### src/rtl/load_store_unit_if.sv
// Execute-stage request, data-memory bus and result signals of the load/store unit.
// The slave modport is the unit itself; the master modport is the surrounding pipeline/memory.
interface load_store_unit_if;
    logic        req_valid;
    logic        req_ready;
    logic [5:0]  alucode;
    logic [31:0] addr;
    logic [31:0] store_data;
    logic [4:0]  rd_in;
    logic        mem_req;
    logic        mem_we;
    logic [31:0] mem_addr;
    logic [3:0]  mem_be;
    logic [31:0] mem_wdata;
    logic [31:0] mem_rdata;
    logic        mem_ack;
    logic        load_valid;
    logic [31:0] load_data;
    logic [4:0]  load_rd;
    logic        store_done;
    logic        misaligned;
    logic        bus_error;
    logic        dbg_state;

    // Handshakes: a request transfers on a cycle where req_valid && req_ready, and the
    // requester holds its inputs while req_ready=0; a bus access is mem_req held high with
    // stable attributes until a single-cycle mem_ack or the timeout abort.
    modport slave (
        input  req_valid, alucode, addr, store_data, rd_in, mem_rdata, mem_ack,
        output req_ready, mem_req, mem_we, mem_addr, mem_be, mem_wdata,
               load_valid, load_data, load_rd, store_done, misaligned, bus_error, dbg_state
    );

    modport master (
        output req_valid, alucode, addr, store_data, rd_in, mem_rdata, mem_ack,
        input  req_ready, mem_req, mem_we, mem_addr, mem_be, mem_wdata,
               load_valid, load_data, load_rd, store_done, misaligned, bus_error, dbg_state
    );
endinterface

### src/rtl/load_store_unit.sv
// Single-outstanding load/store unit: alignment check, byte-lane steering, load extension,
// and a bus timeout that aborts an access when mem_ack never arrives.
module load_store_unit #(
    parameter int TIMEOUT_CYCLES = 255
) (
    input  logic              clk,
    input  logic              rst,
    load_store_unit_if.slave  lsu
);

    localparam logic [5:0] ALU_LB  = 6'd20;
    localparam logic [5:0] ALU_LH  = 6'd21;
    localparam logic [5:0] ALU_LW  = 6'd22;
    localparam logic [5:0] ALU_LBU = 6'd23;
    localparam logic [5:0] ALU_LHU = 6'd24;
    localparam logic [5:0] ALU_SB  = 6'd25;
    localparam logic [5:0] ALU_SH  = 6'd26;
    localparam logic [5:0] ALU_SW  = 6'd27;

    localparam logic [1:0] SZ_B = 2'd0;
    localparam logic [1:0] SZ_H = 2'd1;
    localparam logic [1:0] SZ_W = 2'd2;

    // Counter only has to reach TIMEOUT_CYCLES-1: the abort fires on the cycle that would make it TIMEOUT_CYCLES.
    localparam int CW = (TIMEOUT_CYCLES < 2) ? 1 : $clog2(TIMEOUT_CYCLES);
    localparam logic [CW-1:0] CNT_LAST = CW'(TIMEOUT_CYCLES - 1);

    typedef enum logic {
        S_IDLE = 1'b0,
        S_BUS  = 1'b1
    } state_t;

    state_t        r_state;
    logic [CW-1:0] r_cnt;
    logic          r_mem_req;
    logic          r_mem_we;
    logic [31:0]   r_mem_addr;
    logic [3:0]    r_mem_be;
    logic [31:0]   r_mem_wdata;
    logic          r_load_valid;
    logic [31:0]   r_load_data;
    logic [4:0]    r_load_rd;
    logic          r_store_done;
    logic          r_misaligned;
    logic          r_bus_error;
    logic          r_is_load;
    logic          r_unsigned;
    logic [1:0]    r_size;
    logic [1:0]    r_lo;
    logic [4:0]    r_rd;

    logic          w_is_load;
    logic          w_is_store;
    logic          w_unsigned;
    logic [1:0]    w_size;
    logic          w_misal;
    logic [3:0]    w_be;
    logic [31:0]   w_wdata;
    logic [7:0]    w_byte;
    logic [15:0]   w_half;
    logic [31:0]   w_load;

    always_comb begin
        w_is_load  = 1'b0;
        w_is_store = 1'b0;
        w_unsigned = 1'b0;
        w_size     = SZ_B;
        case (lsu.alucode)
            ALU_LB:  begin w_is_load  = 1'b1; w_size = SZ_B; end
            ALU_LH:  begin w_is_load  = 1'b1; w_size = SZ_H; end
            ALU_LW:  begin w_is_load  = 1'b1; w_size = SZ_W; end
            ALU_LBU: begin w_is_load  = 1'b1; w_size = SZ_B; w_unsigned = 1'b1; end
            ALU_LHU: begin w_is_load  = 1'b1; w_size = SZ_H; w_unsigned = 1'b1; end
            ALU_SB:  begin w_is_store = 1'b1; w_size = SZ_B; end
            ALU_SH:  begin w_is_store = 1'b1; w_size = SZ_H; end
            ALU_SW:  begin w_is_store = 1'b1; w_size = SZ_W; end
            default: ;
        endcase
    end

    always_comb begin
        w_misal = 1'b0;
        w_be    = 4'b1111;
        w_wdata = 32'h0;
        case (w_size)
            SZ_B: begin
                w_be = 4'b0001 << lsu.addr[1:0];
                if (w_is_store) w_wdata = {4{lsu.store_data[7:0]}};
            end
            SZ_H: begin
                w_misal = lsu.addr[0];
                w_be    = lsu.addr[1] ? 4'b1100 : 4'b0011;
                if (w_is_store) w_wdata = {2{lsu.store_data[15:0]}};
            end
            default: begin
                w_misal = (lsu.addr[1:0] != 2'b00);
                if (w_is_store) w_wdata = lsu.store_data;
            end
        endcase
    end

    always_comb begin
        w_byte = 8'h0;
        case (r_lo)
            2'd0: w_byte = lsu.mem_rdata[7:0];
            2'd1: w_byte = lsu.mem_rdata[15:8];
            2'd2: w_byte = lsu.mem_rdata[23:16];
            default: w_byte = lsu.mem_rdata[31:24];
        endcase
        w_half = r_lo[1] ? lsu.mem_rdata[31:16] : lsu.mem_rdata[15:0];
        case (r_size)
            SZ_B:    w_load = r_unsigned ? {24'h0, w_byte} : {{24{w_byte[7]}}, w_byte};
            SZ_H:    w_load = r_unsigned ? {16'h0, w_half} : {{16{w_half[15]}}, w_half};
            default: w_load = lsu.mem_rdata;
        endcase
    end

    always_ff @(posedge clk) begin
        if (rst) begin
            r_state      <= S_IDLE;
            r_cnt        <= '0;
            r_mem_req    <= 1'b0;
            r_mem_we     <= 1'b0;
            r_mem_addr   <= 32'h0;
            r_mem_be     <= 4'h0;
            r_mem_wdata  <= 32'h0;
            r_load_valid <= 1'b0;
            r_load_data  <= 32'h0;
            r_load_rd    <= 5'h0;
            r_store_done <= 1'b0;
            r_misaligned <= 1'b0;
            r_bus_error  <= 1'b0;
            r_is_load    <= 1'b0;
            r_unsigned   <= 1'b0;
            r_size       <= SZ_B;
            r_lo         <= 2'b00;
            r_rd         <= 5'h0;
        end else begin
            r_load_valid <= 1'b0;
            r_store_done <= 1'b0;
            r_misaligned <= 1'b0;
            r_bus_error  <= 1'b0;
            case (r_state)
                S_IDLE: begin
                    if (lsu.req_valid) begin
                        r_is_load  <= w_is_load;
                        r_unsigned <= w_unsigned;
                        r_size     <= w_size;
                        r_lo       <= lsu.addr[1:0];
                        r_rd       <= lsu.rd_in;
                        // Unknown opcodes fall through silently; misaligned ones never reach the bus.
                        if (w_is_load || w_is_store) begin
                            if (w_misal) begin
                                r_misaligned <= 1'b1;
                            end else begin
                                r_state     <= S_BUS;
                                r_cnt       <= '0;
                                r_mem_req   <= 1'b1;
                                r_mem_we    <= w_is_store;
                                r_mem_addr  <= {lsu.addr[31:2], 2'b00};
                                r_mem_be    <= w_be;
                                r_mem_wdata <= w_wdata;
                            end
                        end
                    end
                end
                S_BUS: begin
                    if (lsu.mem_ack) begin
                        r_state   <= S_IDLE;
                        r_mem_req <= 1'b0;
                        if (r_is_load) begin
                            r_load_valid <= 1'b1;
                            r_load_data  <= w_load;
                            r_load_rd    <= r_rd;
                        end else begin
                            r_store_done <= 1'b1;
                        end
                    end else if (r_cnt == CNT_LAST) begin
                        r_state     <= S_IDLE;
                        r_mem_req   <= 1'b0;
                        r_bus_error <= 1'b1;
                    end else begin
                        r_cnt <= r_cnt + CW'(1);
                    end
                end
                default: r_state <= S_IDLE;
            endcase
        end
    end

    assign lsu.req_ready  = (r_state == S_IDLE) && !rst;
    assign lsu.mem_req    = r_mem_req;
    assign lsu.mem_we     = r_mem_we;
    assign lsu.mem_addr   = r_mem_addr;
    assign lsu.mem_be     = r_mem_be;
    assign lsu.mem_wdata  = r_mem_wdata;
    assign lsu.load_valid = r_load_valid;
    assign lsu.load_data  = r_load_data;
    assign lsu.load_rd    = r_load_rd;
    assign lsu.store_done = r_store_done;
    assign lsu.misaligned = r_misaligned;
    assign lsu.bus_error  = r_bus_error;
    assign lsu.dbg_state  = r_state;

endmodule

### src/flat_wrapper.sv
// flat-port wrapper written by rule: the top's interface ports become plain ports
module load_store_unit_flat 
#(
    parameter int TIMEOUT_CYCLES = 255
)
  (clk, rst, lsu_req_valid, lsu_alucode, lsu_addr, lsu_store_data, lsu_rd_in, lsu_mem_rdata, lsu_mem_ack, lsu_req_ready, lsu_mem_req, lsu_mem_we, lsu_mem_addr, lsu_mem_be, lsu_mem_wdata, lsu_load_valid, lsu_load_data, lsu_load_rd, lsu_store_done, lsu_misaligned, lsu_bus_error, lsu_dbg_state);
  load_store_unit_if lsu_i ();
  input  logic clk;
  input  logic rst;
  input wire logic [$bits(lsu_i.req_valid)-1:0] lsu_req_valid;
  input wire logic [$bits(lsu_i.alucode)-1:0] lsu_alucode;
  input wire logic [$bits(lsu_i.addr)-1:0] lsu_addr;
  input wire logic [$bits(lsu_i.store_data)-1:0] lsu_store_data;
  input wire logic [$bits(lsu_i.rd_in)-1:0] lsu_rd_in;
  input wire logic [$bits(lsu_i.mem_rdata)-1:0] lsu_mem_rdata;
  input wire logic [$bits(lsu_i.mem_ack)-1:0] lsu_mem_ack;
  output wire logic [$bits(lsu_i.req_ready)-1:0] lsu_req_ready;
  output wire logic [$bits(lsu_i.mem_req)-1:0] lsu_mem_req;
  output wire logic [$bits(lsu_i.mem_we)-1:0] lsu_mem_we;
  output wire logic [$bits(lsu_i.mem_addr)-1:0] lsu_mem_addr;
  output wire logic [$bits(lsu_i.mem_be)-1:0] lsu_mem_be;
  output wire logic [$bits(lsu_i.mem_wdata)-1:0] lsu_mem_wdata;
  output wire logic [$bits(lsu_i.load_valid)-1:0] lsu_load_valid;
  output wire logic [$bits(lsu_i.load_data)-1:0] lsu_load_data;
  output wire logic [$bits(lsu_i.load_rd)-1:0] lsu_load_rd;
  output wire logic [$bits(lsu_i.store_done)-1:0] lsu_store_done;
  output wire logic [$bits(lsu_i.misaligned)-1:0] lsu_misaligned;
  output wire logic [$bits(lsu_i.bus_error)-1:0] lsu_bus_error;
  output wire logic [$bits(lsu_i.dbg_state)-1:0] lsu_dbg_state;
  assign lsu_i.req_valid = lsu_req_valid;
  assign lsu_i.alucode = lsu_alucode;
  assign lsu_i.addr = lsu_addr;
  assign lsu_i.store_data = lsu_store_data;
  assign lsu_i.rd_in = lsu_rd_in;
  assign lsu_i.mem_rdata = lsu_mem_rdata;
  assign lsu_i.mem_ack = lsu_mem_ack;
  assign lsu_req_ready = lsu_i.req_ready;
  assign lsu_mem_req = lsu_i.mem_req;
  assign lsu_mem_we = lsu_i.mem_we;
  assign lsu_mem_addr = lsu_i.mem_addr;
  assign lsu_mem_be = lsu_i.mem_be;
  assign lsu_mem_wdata = lsu_i.mem_wdata;
  assign lsu_load_valid = lsu_i.load_valid;
  assign lsu_load_data = lsu_i.load_data;
  assign lsu_load_rd = lsu_i.load_rd;
  assign lsu_store_done = lsu_i.store_done;
  assign lsu_misaligned = lsu_i.misaligned;
  assign lsu_bus_error = lsu_i.bus_error;
  assign lsu_dbg_state = lsu_i.dbg_state;
  load_store_unit #(.TIMEOUT_CYCLES(TIMEOUT_CYCLES)) u_core (.clk(clk), .rst(rst), .lsu(lsu_i));
endmodule
### config.mk
export PLATFORM = asap7
export DESIGN_NAME = load_store_unit_flat
export DESIGN_NICKNAME = d
export VERILOG_FILES = /design/src/rtl/load_store_unit_if.sv /design/src/rtl/load_store_unit.sv /design/src/flat_wrapper.sv
export SDC_FILE = /design/constraint.sdc
export NUM_CORES = 1
export LEC_CHECK = 0
export ABC_AREA = 1
export BUFFER_PORTS_ARGS = -buffer_cell BUFx2_ASAP7_75t_R
export CELL_PAD_IN_SITES_DETAIL_PLACEMENT = 2
export CELL_PAD_IN_SITES_GLOBAL_PLACEMENT = 2
export CORE_ASPECT_RATIO = 0.5
export CORE_MARGIN = 1
export CORE_UTILIZATION = 33
export CORNER = WC
export DETAILED_ROUTE_END_ITERATION = 8
export HOLD_SLACK_MARGIN = 3.0
export PLACE_DENSITY_LB_ADDON = 0.1
export SYNTH_ARGS = -nofsm -noshare
export SYNTH_HDL_FRONTEND = slang
export SYNTH_SLANG_ARGS = --single-unit
### constraint.sdc
# times in ps, capacitances in fF
create_clock -name clk -period 440 [get_ports clk]
set_input_delay 44 -clock clk [delete_from_list [all_inputs] [get_ports clk]]
set_output_delay 44 -clock clk [all_outputs]
set_load 1 [all_outputs]
==> results of run 1 <==
-- flip-flops by register name (all words and copies together), names as in the netlist --
name,count
u_core.r_lo,2
u_core.lsu.dbg_state,1
u_core.lsu.load_rd,5
u_core.lsu.load_data,32
u_core.lsu.mem_req,1
u_core.r_rd,5
u_core.lsu.mem_we,1
u_core.lsu.load_valid,1
u_core.r_unsigned,1
u_core.lsu.mem_addr,30
u_core.lsu.bus_error,1
u_core.lsu.misaligned,1
u_core.r_is_load,1
u_core.r_cnt,8
u_core.r_size,2
u_core.lsu.mem_wdata,32
u_core.lsu.mem_be,4
u_core.lsu.store_done,1
-- worst max path at each step --
stage	from	end	slack, ps	cells past startpoint
after floorplan	u_core.r_lo[1]	u_core.lsu.load_data[16]	31	7
after global placement	lsu_alucode[4]	u_core.lsu.mem_addr[24]	16	9
after detailed placement	lsu_alucode[4]	u_core.lsu.mem_addr[26]	13	9
after CTS	u_core.r_size[1]	u_core.lsu.load_data[2]	26	6
after global routing	u_core.r_size[1]	u_core.lsu.load_data[5]	2	6
final	u_core.r_size[1]	u_core.lsu.load_data[17]	21	8
-- logic make-up (layout without fill, tap and decap cells) --
group / after synthesis / count (layout) / synth area share (%)
AO/OA/AOI/OAI: 367 / 367 / 36.4
buffers and inverters: 236 / 594 / 11.7
AND/OR/NAND/NOR: 202 / 202 / 16.8
flip-flops: 129 / 129 / 34.6
XOR/XNOR: 3 / 3 / 0.442
other: 1 / 2 / 0.0402
-- synthesized netlist by cell type (all sizes together) --
cell,n,area share [%]
AOI211,3,0.48
NOR3,1,0.27
OAI22,5,0.67
OA211,14,1.5
AOI221,8,1.5
OAI21,45,4.8
AO21,125,10
NAND2,113,9.1
AND2,15,1.2
NAND3,4,0.59
OA21,40,3.8
DFFHQN,129,35
TIELO,1,0.040
NOR2,43,3.6
BUF,71,5.0
AO221,1,0.13
AND5,1,0.11
AOI21,125,13
OR3,5,0.40
OR4,1,0.094
XOR2,3,0.44
AND3,19,1.5
AO32,1,0.11
INV,165,6.7
-- worst max-delay path, delay by kind of cell (launching register included) --
family	cells	cell delay, ps
compound gates	3	103
buf+inv	3	104
flops	1	108
simple gates	2	76
-- per-layer routing --
layer	wire length [um]	global-route usage, %	vias to the layer above
M1	-	-	3720
M2	1260	19.9	5127
M3	1790	22.4	370
M4	180	3.14	175
M5	142	3.12	0
M6	0	0	0
M7	0	0	-
-- timing repair --
action	4_1_cts	5_1_grt
hold buffers	130	0
endpoints found under the setup margin	0	0
gates resized for setup	0	0
setup buffers	0	0
endpoints found under the hold margin	90	0
-- per-stage QoR --
step,cell area (um^2),hold WS (ps),total power [W],util (%)
after floorplan,109,58.4,0.000356,-
after global placement,127,78.8,0.000386,39.1
after detailed placement,127,79.4,0.000387,39.1
after CTS,144,3.68,0.000777,44.2
after global routing,144,4.05,0.000793,44.2
final,144,4.10,0.000772,44.2
-- power groups by stage --
stage	Sequential [W]	Clock [W]	Combinational, W
floorplan	0.000292	0	0.0000646
global placement	0.000292	0	0.0000937
detailed placement	0.000292	0	0.0000943
CTS	0.000284	0.000383	0.000109
global route	0.000284	0.000394	0.000115
finish	0.000284	0.000378	0.000109
-- layout make-up --
cell class / count / area, um^2
Inverter: 165 / 7.33
Tie cell: 2 / 0.0875
Multi-Input combinational cell: 572 / 58.4
Fill cell: 2313 / 182
Clock inverter: 10 / 0.875
Tap cell: 118 / 3.44
Clock buffer: 22 / 6.15
Sequential cell: 129 / 37.6
Timing Repair Buffer: 397 / 29.9
==> results.json, run 1 <==
{
  "status": "finished clean",
  "power_frac_seq_pct": 36.9,
  "skew_ps": 7.64,
  "viasPerCell": 6.64,
  "row_count": 47,
  "fin_nets": 1395,
  "grt_pass1_vias": 9655,
  "cp-end-kind": "flip-flop",
  "die_area_um2": 411,
  "slew_violations": 0,
  "hp-class": "in2reg",
  "r2r_end": "u_core.lsu.load_data[17]",
  "cp.required_ps": 532,
  "design.portCount": 224,
  "maxCapViolCount": 0,
  "drc": 0,
  "pre_cts_slack_ps": 13.2,
  "finalSetupViolCount": 0,
  "seq_area_frac_synth_pct": 34.6,
  "dieHeight_um": 14.8,
  "antenna_cells": 0,
  "period_share_pct": 95.3,
  "worstSetupPathType": "reg2reg",
  "drtPass1Iterations": 3,
  "cp-start-kind": "flip-flop",
  "crit_chain": "AND2x2 -> INVx1 -> AO21x1 -> OAI21x1 -> NAND2x1 -> BUFx6f -> AOI21x1 -> BUFx2",
  "route.vias.total": 9392,
  "slowest_delay_ps": 108,
  "hp-start": "lsu_store_data[23]",
  "path_clk_slew_ps": 18,
  "p_comb_share_pct": 14.1,
  "tightest_slew_ps": 228,
  "r2r-start": "u_core.r_size[1]",
  "cts_sinks": 129,
  "netlist_area_um2": 109,
  "switching_share_pct": 25.8,
  "rr_worst_depth": 8,
  "finalHoldViolations": 0,
  "cp_data_arrival_time_ps": 512,
  "holdPathStages": 5,
  "layout_common_cells": "BUFx2 (379), INVx1 (158), DFFHQNx1 (129)",
  "cts-root-buf": "BUFx8",
  "hold_end": "u_core.lsu.mem_wdata[23]",
  "layout_commonest_cell": "BUFx2",
  "synthToLayoutAreaGrowth_pct": 32.2,
  "yosys_warnings": 1,
  "synthCells": 938,
  "grtUsageTotal_pct": 10.1,
  "clock_path_buffers": 2,
  "peakVddDrop_uv": 2220,
  "powerDensity_nw_per_um2": 5360,
  "die_x_um": 27.7,
  "gp_congestion": 0.567,
  "leakage_nw": 2010,
  "syn_area_per_cell_um2": 0.116,
  "clock_power_share_pct": 49.0,
  "post-route-worst-setup-slack_ps": 20.7,
  "cts_buffers": 17,
  "drive_above_1_share_pct": 39.4,
  "stdcell_count": 1415,
  "wl_per_cell_um": 2.38,
  "clock.fmax_mhz": 2380,
  "port_buffers": 221,
  "drt-initial-drc-count": 122,
  "crit_fanout": 16,
  "yosysUniqueCellTypes": 29,
  "max_slew_margin_pct": 28.9,
  "power_switching_w": 0.000199,
  "htree_levels": 4,
  "core-area_um2": 325,
  "synth-seq-cells": 129,
  "clkLatencyLatePin_ps": 113,
  "drt-total-wl_um": 3370,
  "grt_pass1_wl_um": 5220,
  "hpwl_um": 2390,
  "grt_max_degree": 44,
  "fin_setup_tns_ps": 0,
  "ant_nets": 0,
  "rsz0062_at_grt": "false",
  "dpl.cell_count": 1253,
  "grt_overflow": 0,
  "cts_tree": "done",
  "initial_core_util_pct": 33.4,
  "finalCriticalPeriod_ps": 419,
  "ff2ff_setup_slack_ps": 21,
  "internal_power_w": 0.000571,
  "slowest_stage": "DFFHQNx1"
}
Note: power is estimated with default switching activity, not from simulation.
==> inputs of run 2 (changes only) <==
--- a/config.mk
+++ b/config.mk
@@ -16,6 +16,7 @@
 export DETAILED_ROUTE_END_ITERATION = 8
 export HOLD_SLACK_MARGIN = 3.0
 export PLACE_DENSITY_LB_ADDON = 0.1
+export REMOVE_ABC_BUFFERS = 1
 export SYNTH_ARGS = -nofsm -noshare
 export SYNTH_HDL_FRONTEND = slang
 export SYNTH_SLANG_ARGS = --single-unit
==> constraint.sdc (replaced) <==
# times in ps, capacitances in fF
create_clock -name clk -period 440 [get_ports clk]
set_input_delay 88 -clock clk [delete_from_list [all_inputs] [get_ports clk]]
set_output_delay 88 -clock clk [all_outputs]
set_load 1 [all_outputs]
==> results.json, run 2 (same netlist as run 1, synthesis figures left out) <==
{
  "viasPerCell": 6.73,
  "drt-initial-drc-count": 118,
  "post-route-worst-setup-slack_ps": 29.8,
  "crit_top_cell": "BUFx2",
  "dieHeight_um": 14.8,
  "die_x_um": 27.7,
  "cts_sinks": 129,
  "drt-total-wl_um": 3000,
  "finalHoldViolations": 0,
  "cts_hold_buf": 0,
  "period_share_pct": 93.2,
  "holdPathStages": 3,
  "slowest_delay_ps": 90,
  "htree_levels": 4,
  "finalCriticalPeriod_ps": 410,
  "grt_pass1_wl_um": 4710,
  "status": "finished clean",
  "gp_congestion": 0.554,
  "hp-class": "in2reg",
  "cts_setup_buffers": 0,
  "r2r-start": "u_core.r_lo[1]",
  "grt_pass1_vias": 9227,
  "leakage_nw": 1970,
  "cp.required_ps": 352,
  "p_total_w": 0.000803,
  "slowest_stage": "DFFHQNx1",
  "core-area_um2": 325,
  "powerDensity_nw_per_um2": 5830,
  "fin_util_pct": 42.3,
  "grt_max_degree": 52,
  "wl_per_cell_um": 2.30,
  "clkLatencyLatePin_ps": 113,
  "worstSetupPathType": "reg2out",
  "path_clk_slew_ps": 20,
  "route.vias.total": 8788,
  "clock.fmax_mhz": 2440,
  "pre_cts_slack_ps": -20.9,
  "cts-root-buf": "BUFx8",
  "stdcell_count": 1305,
  "cts_tree": "done",
  "layout_common_cells": "BUFx2 (256), INVx1 (158), DFFHQNx1 (129)",
  "drive_above_1_share_pct": 33.8,
  "grtUsageTotal_pct": 8.99,
  "initial_core_util_pct": 33.4,
  "drtPass1Iterations": 4,
  "hp-start": "lsu_addr[23]",
  "rsz0062_at_grt": "false",
  "grt_overflow": 0,
  "ant_nets": 0,
  "hpwl_um": 2330,
  "hold_end": "u_core.lsu.mem_addr[23]",
  "crit_fanout": 7,
  "dpl.cell_count": 1273,
  "r2r_end": "u_core.lsu.load_data[1]",
  "post_cts_resized": 0,
  "cp-end-kind": "output pin",
  "ff2ff_setup_slack_ps": 36,
  "port_buffers": 221,
  "max_slew_margin_pct": 32.1,
  "grt_use_m2_pct": 18.2,
  "path_buf_inv": 3,
  "cp_data_arrival_time_ps": 322,
  "fin_nets": 1285,
  "row_count": 47,
  "skew_ps": 8.46,
  "crit_chain": "INVx2 -> BUFx2 -> NOR2x1 -> BUFx2",
  "grtUsagem4_pct": 3.27,
  "peakVddDrop_uv": 2490,
  "antenna_cells": 0,
  "grt-busiest-layer": "M3",
  "slew_violations": 0,
  "finalSetupViolCount": 0,
  "maxCapViolCount": 0,
  "cts_buffers": 17,
  "tightest_slew_ps": 217,
  "m3_usage_pct": 18.6,
  "synthToLayoutAreaGrowth_pct": 26.6,
  "layout_commonest_cell": "BUFx2",
  "drc": 0,
  "clock_path_buffers": 2,
  "die_area_um2": 411,
  "critical-path-top-delay-family": "buffers and inverters",
  "rr_worst_depth": 8,
  "design.portCount": 224,
  "cp-start-kind": "flip-flop"
}
## run 2: cell types whose count changed in the layout (fill, tap and decap cells not counted), sizes merged
cell	delta
INV	-3
BUF	-107
## run 2: metrics by stage
stage	cell area [um^2]	hold slack (ps)	setup TNS [ps]
final	138	9.48	0
after global routing	138	3.52	0
after CTS	138	6.07	0
after detailed placement	130	78.8	-634
after global placement	130	78.3	-280
after floorplan	103	75.5	-19156
## run 2: worst max path at each step
| stage | endpoint | startpoint | cells past startpoint | slack (ps) |
|---|---|---|---|---|
| 6_report | lsu_req_ready | u_core.lsu.dbg_state | 4 | 30 |
| 3_3_place_gp | u_core.lsu.mem_wdata[11] | lsu_alucode[2] | 11 | -11 |
| 5_1_grt | u_core.lsu.load_data[1] | u_core.r_lo[1] | 8 | 13 |
| 4_1_cts | lsu_req_ready | u_core.lsu.dbg_state | 4 | 23 |
| 2_1_floorplan | u_core.r_cnt[0] | u_core.lsu.dbg_state | 6 | -252 |
| 3_5_place_dp | u_core.lsu.mem_addr[20] | lsu_alucode[4] | 9 | -21 |
## run 2: final cells by class
class | instances | area, um^2
clock buffer | 25 | 7.33
timing repair buffer | 287 | 22.8
clock inverter | 7 | 0.642
multi-input combinational | 572 | 58.4
fill | 2159 | 188
inverter | 165 | 7.35
tap | 118 | 3.44
tie | 2 | 0.0875
sequential | 129 | 37.6
## run 2: per-layer routing
layer	wire length, um	vias up
M7	0	-
M6	0	0
M5	166	0
M4	184	191
M3	1500	339
M2	1150	4758
M1	-	3500
## run 2: worst reg2reg max path: cells and delay by family (launching register included)
family / cells / stage delay [ps]
flip-flops: 1 / 99
AO/OA/AOI/OAI: 3 / 73
AND/OR/NAND/NOR: 2 / 63
buffers and inverters: 3 / 141
## run 2: report_power, final
part | total (W) | internal, W | switching, W
registers | 0.000284 | 0.000281 | 0.00000260
logic | 0.0000956 | 0.0000398 | 0.0000543
clock network | 0.000423 | 0.000286 | 0.000137
total | 0.000803 | 0.000607 | 0.000194
==> inputs of run 3 (changes only) <==
--- a/config.mk
+++ b/config.mk
@@ -6,13 +6,14 @@
 export NUM_CORES = 1
 export LEC_CHECK = 0
 export ABC_AREA = 1
-export BUFFER_PORTS_ARGS = -buffer_cell BUFx2_ASAP7_75t_R
+export BUFFER_PORTS_ARGS = -buffer_cell BUFx4_ASAP7_75t_R
 export CELL_PAD_IN_SITES_DETAIL_PLACEMENT = 2
 export CELL_PAD_IN_SITES_GLOBAL_PLACEMENT = 2
 export CORE_ASPECT_RATIO = 0.5
 export CORE_MARGIN = 1
 export CORE_UTILIZATION = 33
 export CORNER = WC
+export CTS_CLUSTER_DIAMETER = 20
 export DETAILED_ROUTE_END_ITERATION = 8
 export HOLD_SLACK_MARGIN = 3.0
 export PLACE_DENSITY_LB_ADDON = 0.1
==> results.json, run 3 (same netlist as run 1, synthesis figures left out) <==
{
  "fin_setup_tns_ps": 0,
  "peakVddDrop_uv": 2700,
  "period_share_pct": 96.7,
  "slowest_delay_ps": 90,
  "clock.fmax_mhz": 2350,
  "p_comb_share_pct": 12.8,
  "antenna_cells": 0,
  "ant_nets": 0,
  "drt-initial-drc-count": 119,
  "max_slew_margin_pct": 38.8,
  "grt_overflow": 0,
  "row_count": 47,
  "route.vias.total": 8735,
  "wl_per_cell_um": 2.34,
  "power_frac_seq_pct": 34.9,
  "cp.required_ps": 352,
  "core-area_um2": 325,
  "cts_sinks": 129,
  "cp-start-kind": "flip-flop",
  "layout_commonest_cell": "BUFx4",
  "post-route-worst-setup-slack_ps": 14.5,
  "finalHoldViolations": 0,
  "hp-class": "in2reg",
  "viasPerCell": 6.68,
  "grt_max_degree": 57,
  "die_area_um2": 411,
  "critical-path-top-delay-family": "buffers and inverters",
  "leakage_nw": 2260,
  "powerDensity_nw_per_um2": 5650,
  "initial_core_util_pct": 33.4,
  "tightest_slew_ps": 196,
  "post_cts_resized": 0,
  "status": "finished clean",
  "clock_path_buffers": 2,
  "pre_cts_slack_ps": -20.7,
  "cp_data_arrival_time_ps": 337,
  "cp-end-kind": "output pin",
  "port_buffers": 221,
  "drive_above_1_share_pct": 33.9,
  "hpwl_um": 2380,
  "maxCapViolCount": 0,
  "rsz0062_at_grt": "false",
  "slowest_stage": "DFFHQNx1",
  "layout_common_cells": "BUFx4 (220), INVx1 (158), DFFHQNx1 (129)",
  "fin_nets": 1288,
  "dieHeight_um": 14.8,
  "finalCriticalPeriod_ps": 425,
  "grt_pass1_vias": 9386,
  "cts_tree": "done",
  "cts_hold_buf": 0,
  "drc": 0,
  "internal_power_w": 0.000617,
  "worstSetupPathType": "reg2out",
  "synthToLayoutAreaGrowth_pct": 32.6,
  "drt-total-wl_um": 3060,
  "cts-root-buf": "BUFx8",
  "die_x_um": 27.7,
  "design.portCount": 224,
  "htree_levels": 4,
  "slew_violations": 0,
  "crit_fanout": 7,
  "finalSetupViolCount": 0,
  "power_switching_w": 0.000195,
  "path_clk_slew_ps": 19,
  "path_buf_inv": 3,
  "gp_congestion": 0.558,
  "drtPass1Iterations": 4,
  "cts_buffers": 17,
  "grtUsageTotal_pct": 9.24,
  "crit_chain": "INVx2 -> BUFx2 -> NOR2x1 -> BUFx4",
  "fin_util_pct": 44.3,
  "skew_ps": 8.80,
  "switching_share_pct": 24.0,
  "grt_pass1_wl_um": 4800,
  "clock_power_share_pct": 52.3,
  "clkLatencyLatePin_ps": 113
}
run 3: cell count changes in the layout (fill, tap and decap cells not counted):
cell | previous run | this run
BUFx4 | 0 | 220
BUFx2 | 256 | 38
BUFx3 | 7 | 10
BUFx4f | 2 | 0
BUFx6f | 23 | 21
INVx3 | 5 | 7
BUFx10 | 2 | 3
INVx6 | 1 | 0
run 3: final cells by class:
cell class,instances,area [um^2]
Fill cell,2186,181
Multi-Input combinational cell,572,58.4
Sequential cell,129,37.6
Timing Repair Buffer,290,29.3
Inverter,165,7.35
Clock buffer,24,7.30
Tap cell,118,3.44
Clock inverter,8,0.671
Tie cell,2,0.0875
run 3: repair_timing:
| item | in CTS | in global routing |
|---|---|---|
| setup buffers | 0 | 3 |
| setup endpoints to repair | 0 | 1 |
| endpoints found under the hold margin | 0 | 0 |
run 3: metrics by stage:
stage	hold slack, ps	total power, W	area, um^2	instances
2_1_floorplan	75.5	0.000346	103	868
3_3_place_gp	78.2	0.000397	136	1273
3_5_place_dp	78.3	0.000398	136	1273
4_1_cts	17.1	0.000821	144	1305
5_1_grt	16.9	0.000836	144	1308
6_report	21.4	0.000814	144	1308
run 3: layer usage:
| layer | share of wire, % | global-route usage, % | wire length (um) |
|---|---|---|---|
| M4 | 5.6 | 3.04 | 171 |
| M2 | 38 | 18.3 | 1170 |
| M3 | 50 | 19.5 | 1540 |
| M7 | 0 | 0 | 0 |
| M5 | 6.0 | 4.07 | 185 |
| M6 | 0 | 0 | 0 |
run 3: path summary, 6_finish.rpt:
| check | slack, ps | cells past startpoint | end | start |
|---|---|---|---|---|
| worst max-delay path | 15 | 4 | lsu_req_ready | u_core.lsu.dbg_state |
| worst min-delay path | 21 | 3 | u_core.lsu.mem_addr[3] | lsu_addr[3] |
| worst max register to register | 30 | 7 | u_core.lsu.mem_be[3] | u_core.lsu.dbg_state |
| worst min register to register | 78 | 1 | u_core.lsu.load_rd[4] | u_core.lsu.load_rd[4] |
run 3: worst min-delay path, cell delays in order:
cell     delay [ps]
BUFx4            34
NAND2x1          20
AOI21x1          15
run 3: power by group through the flow:
stage	sequential [W]	clock, W	combinational, W
global placement	0.000292	0	0.000105
detailed placement	0.000292	0	0.000105
floorplan	0.000293	0	0.0000526
finish	0.000284	0.000426	0.000105
CTS	0.000284	0.000431	0.000106
global route	0.000284	0.000441	0.000110
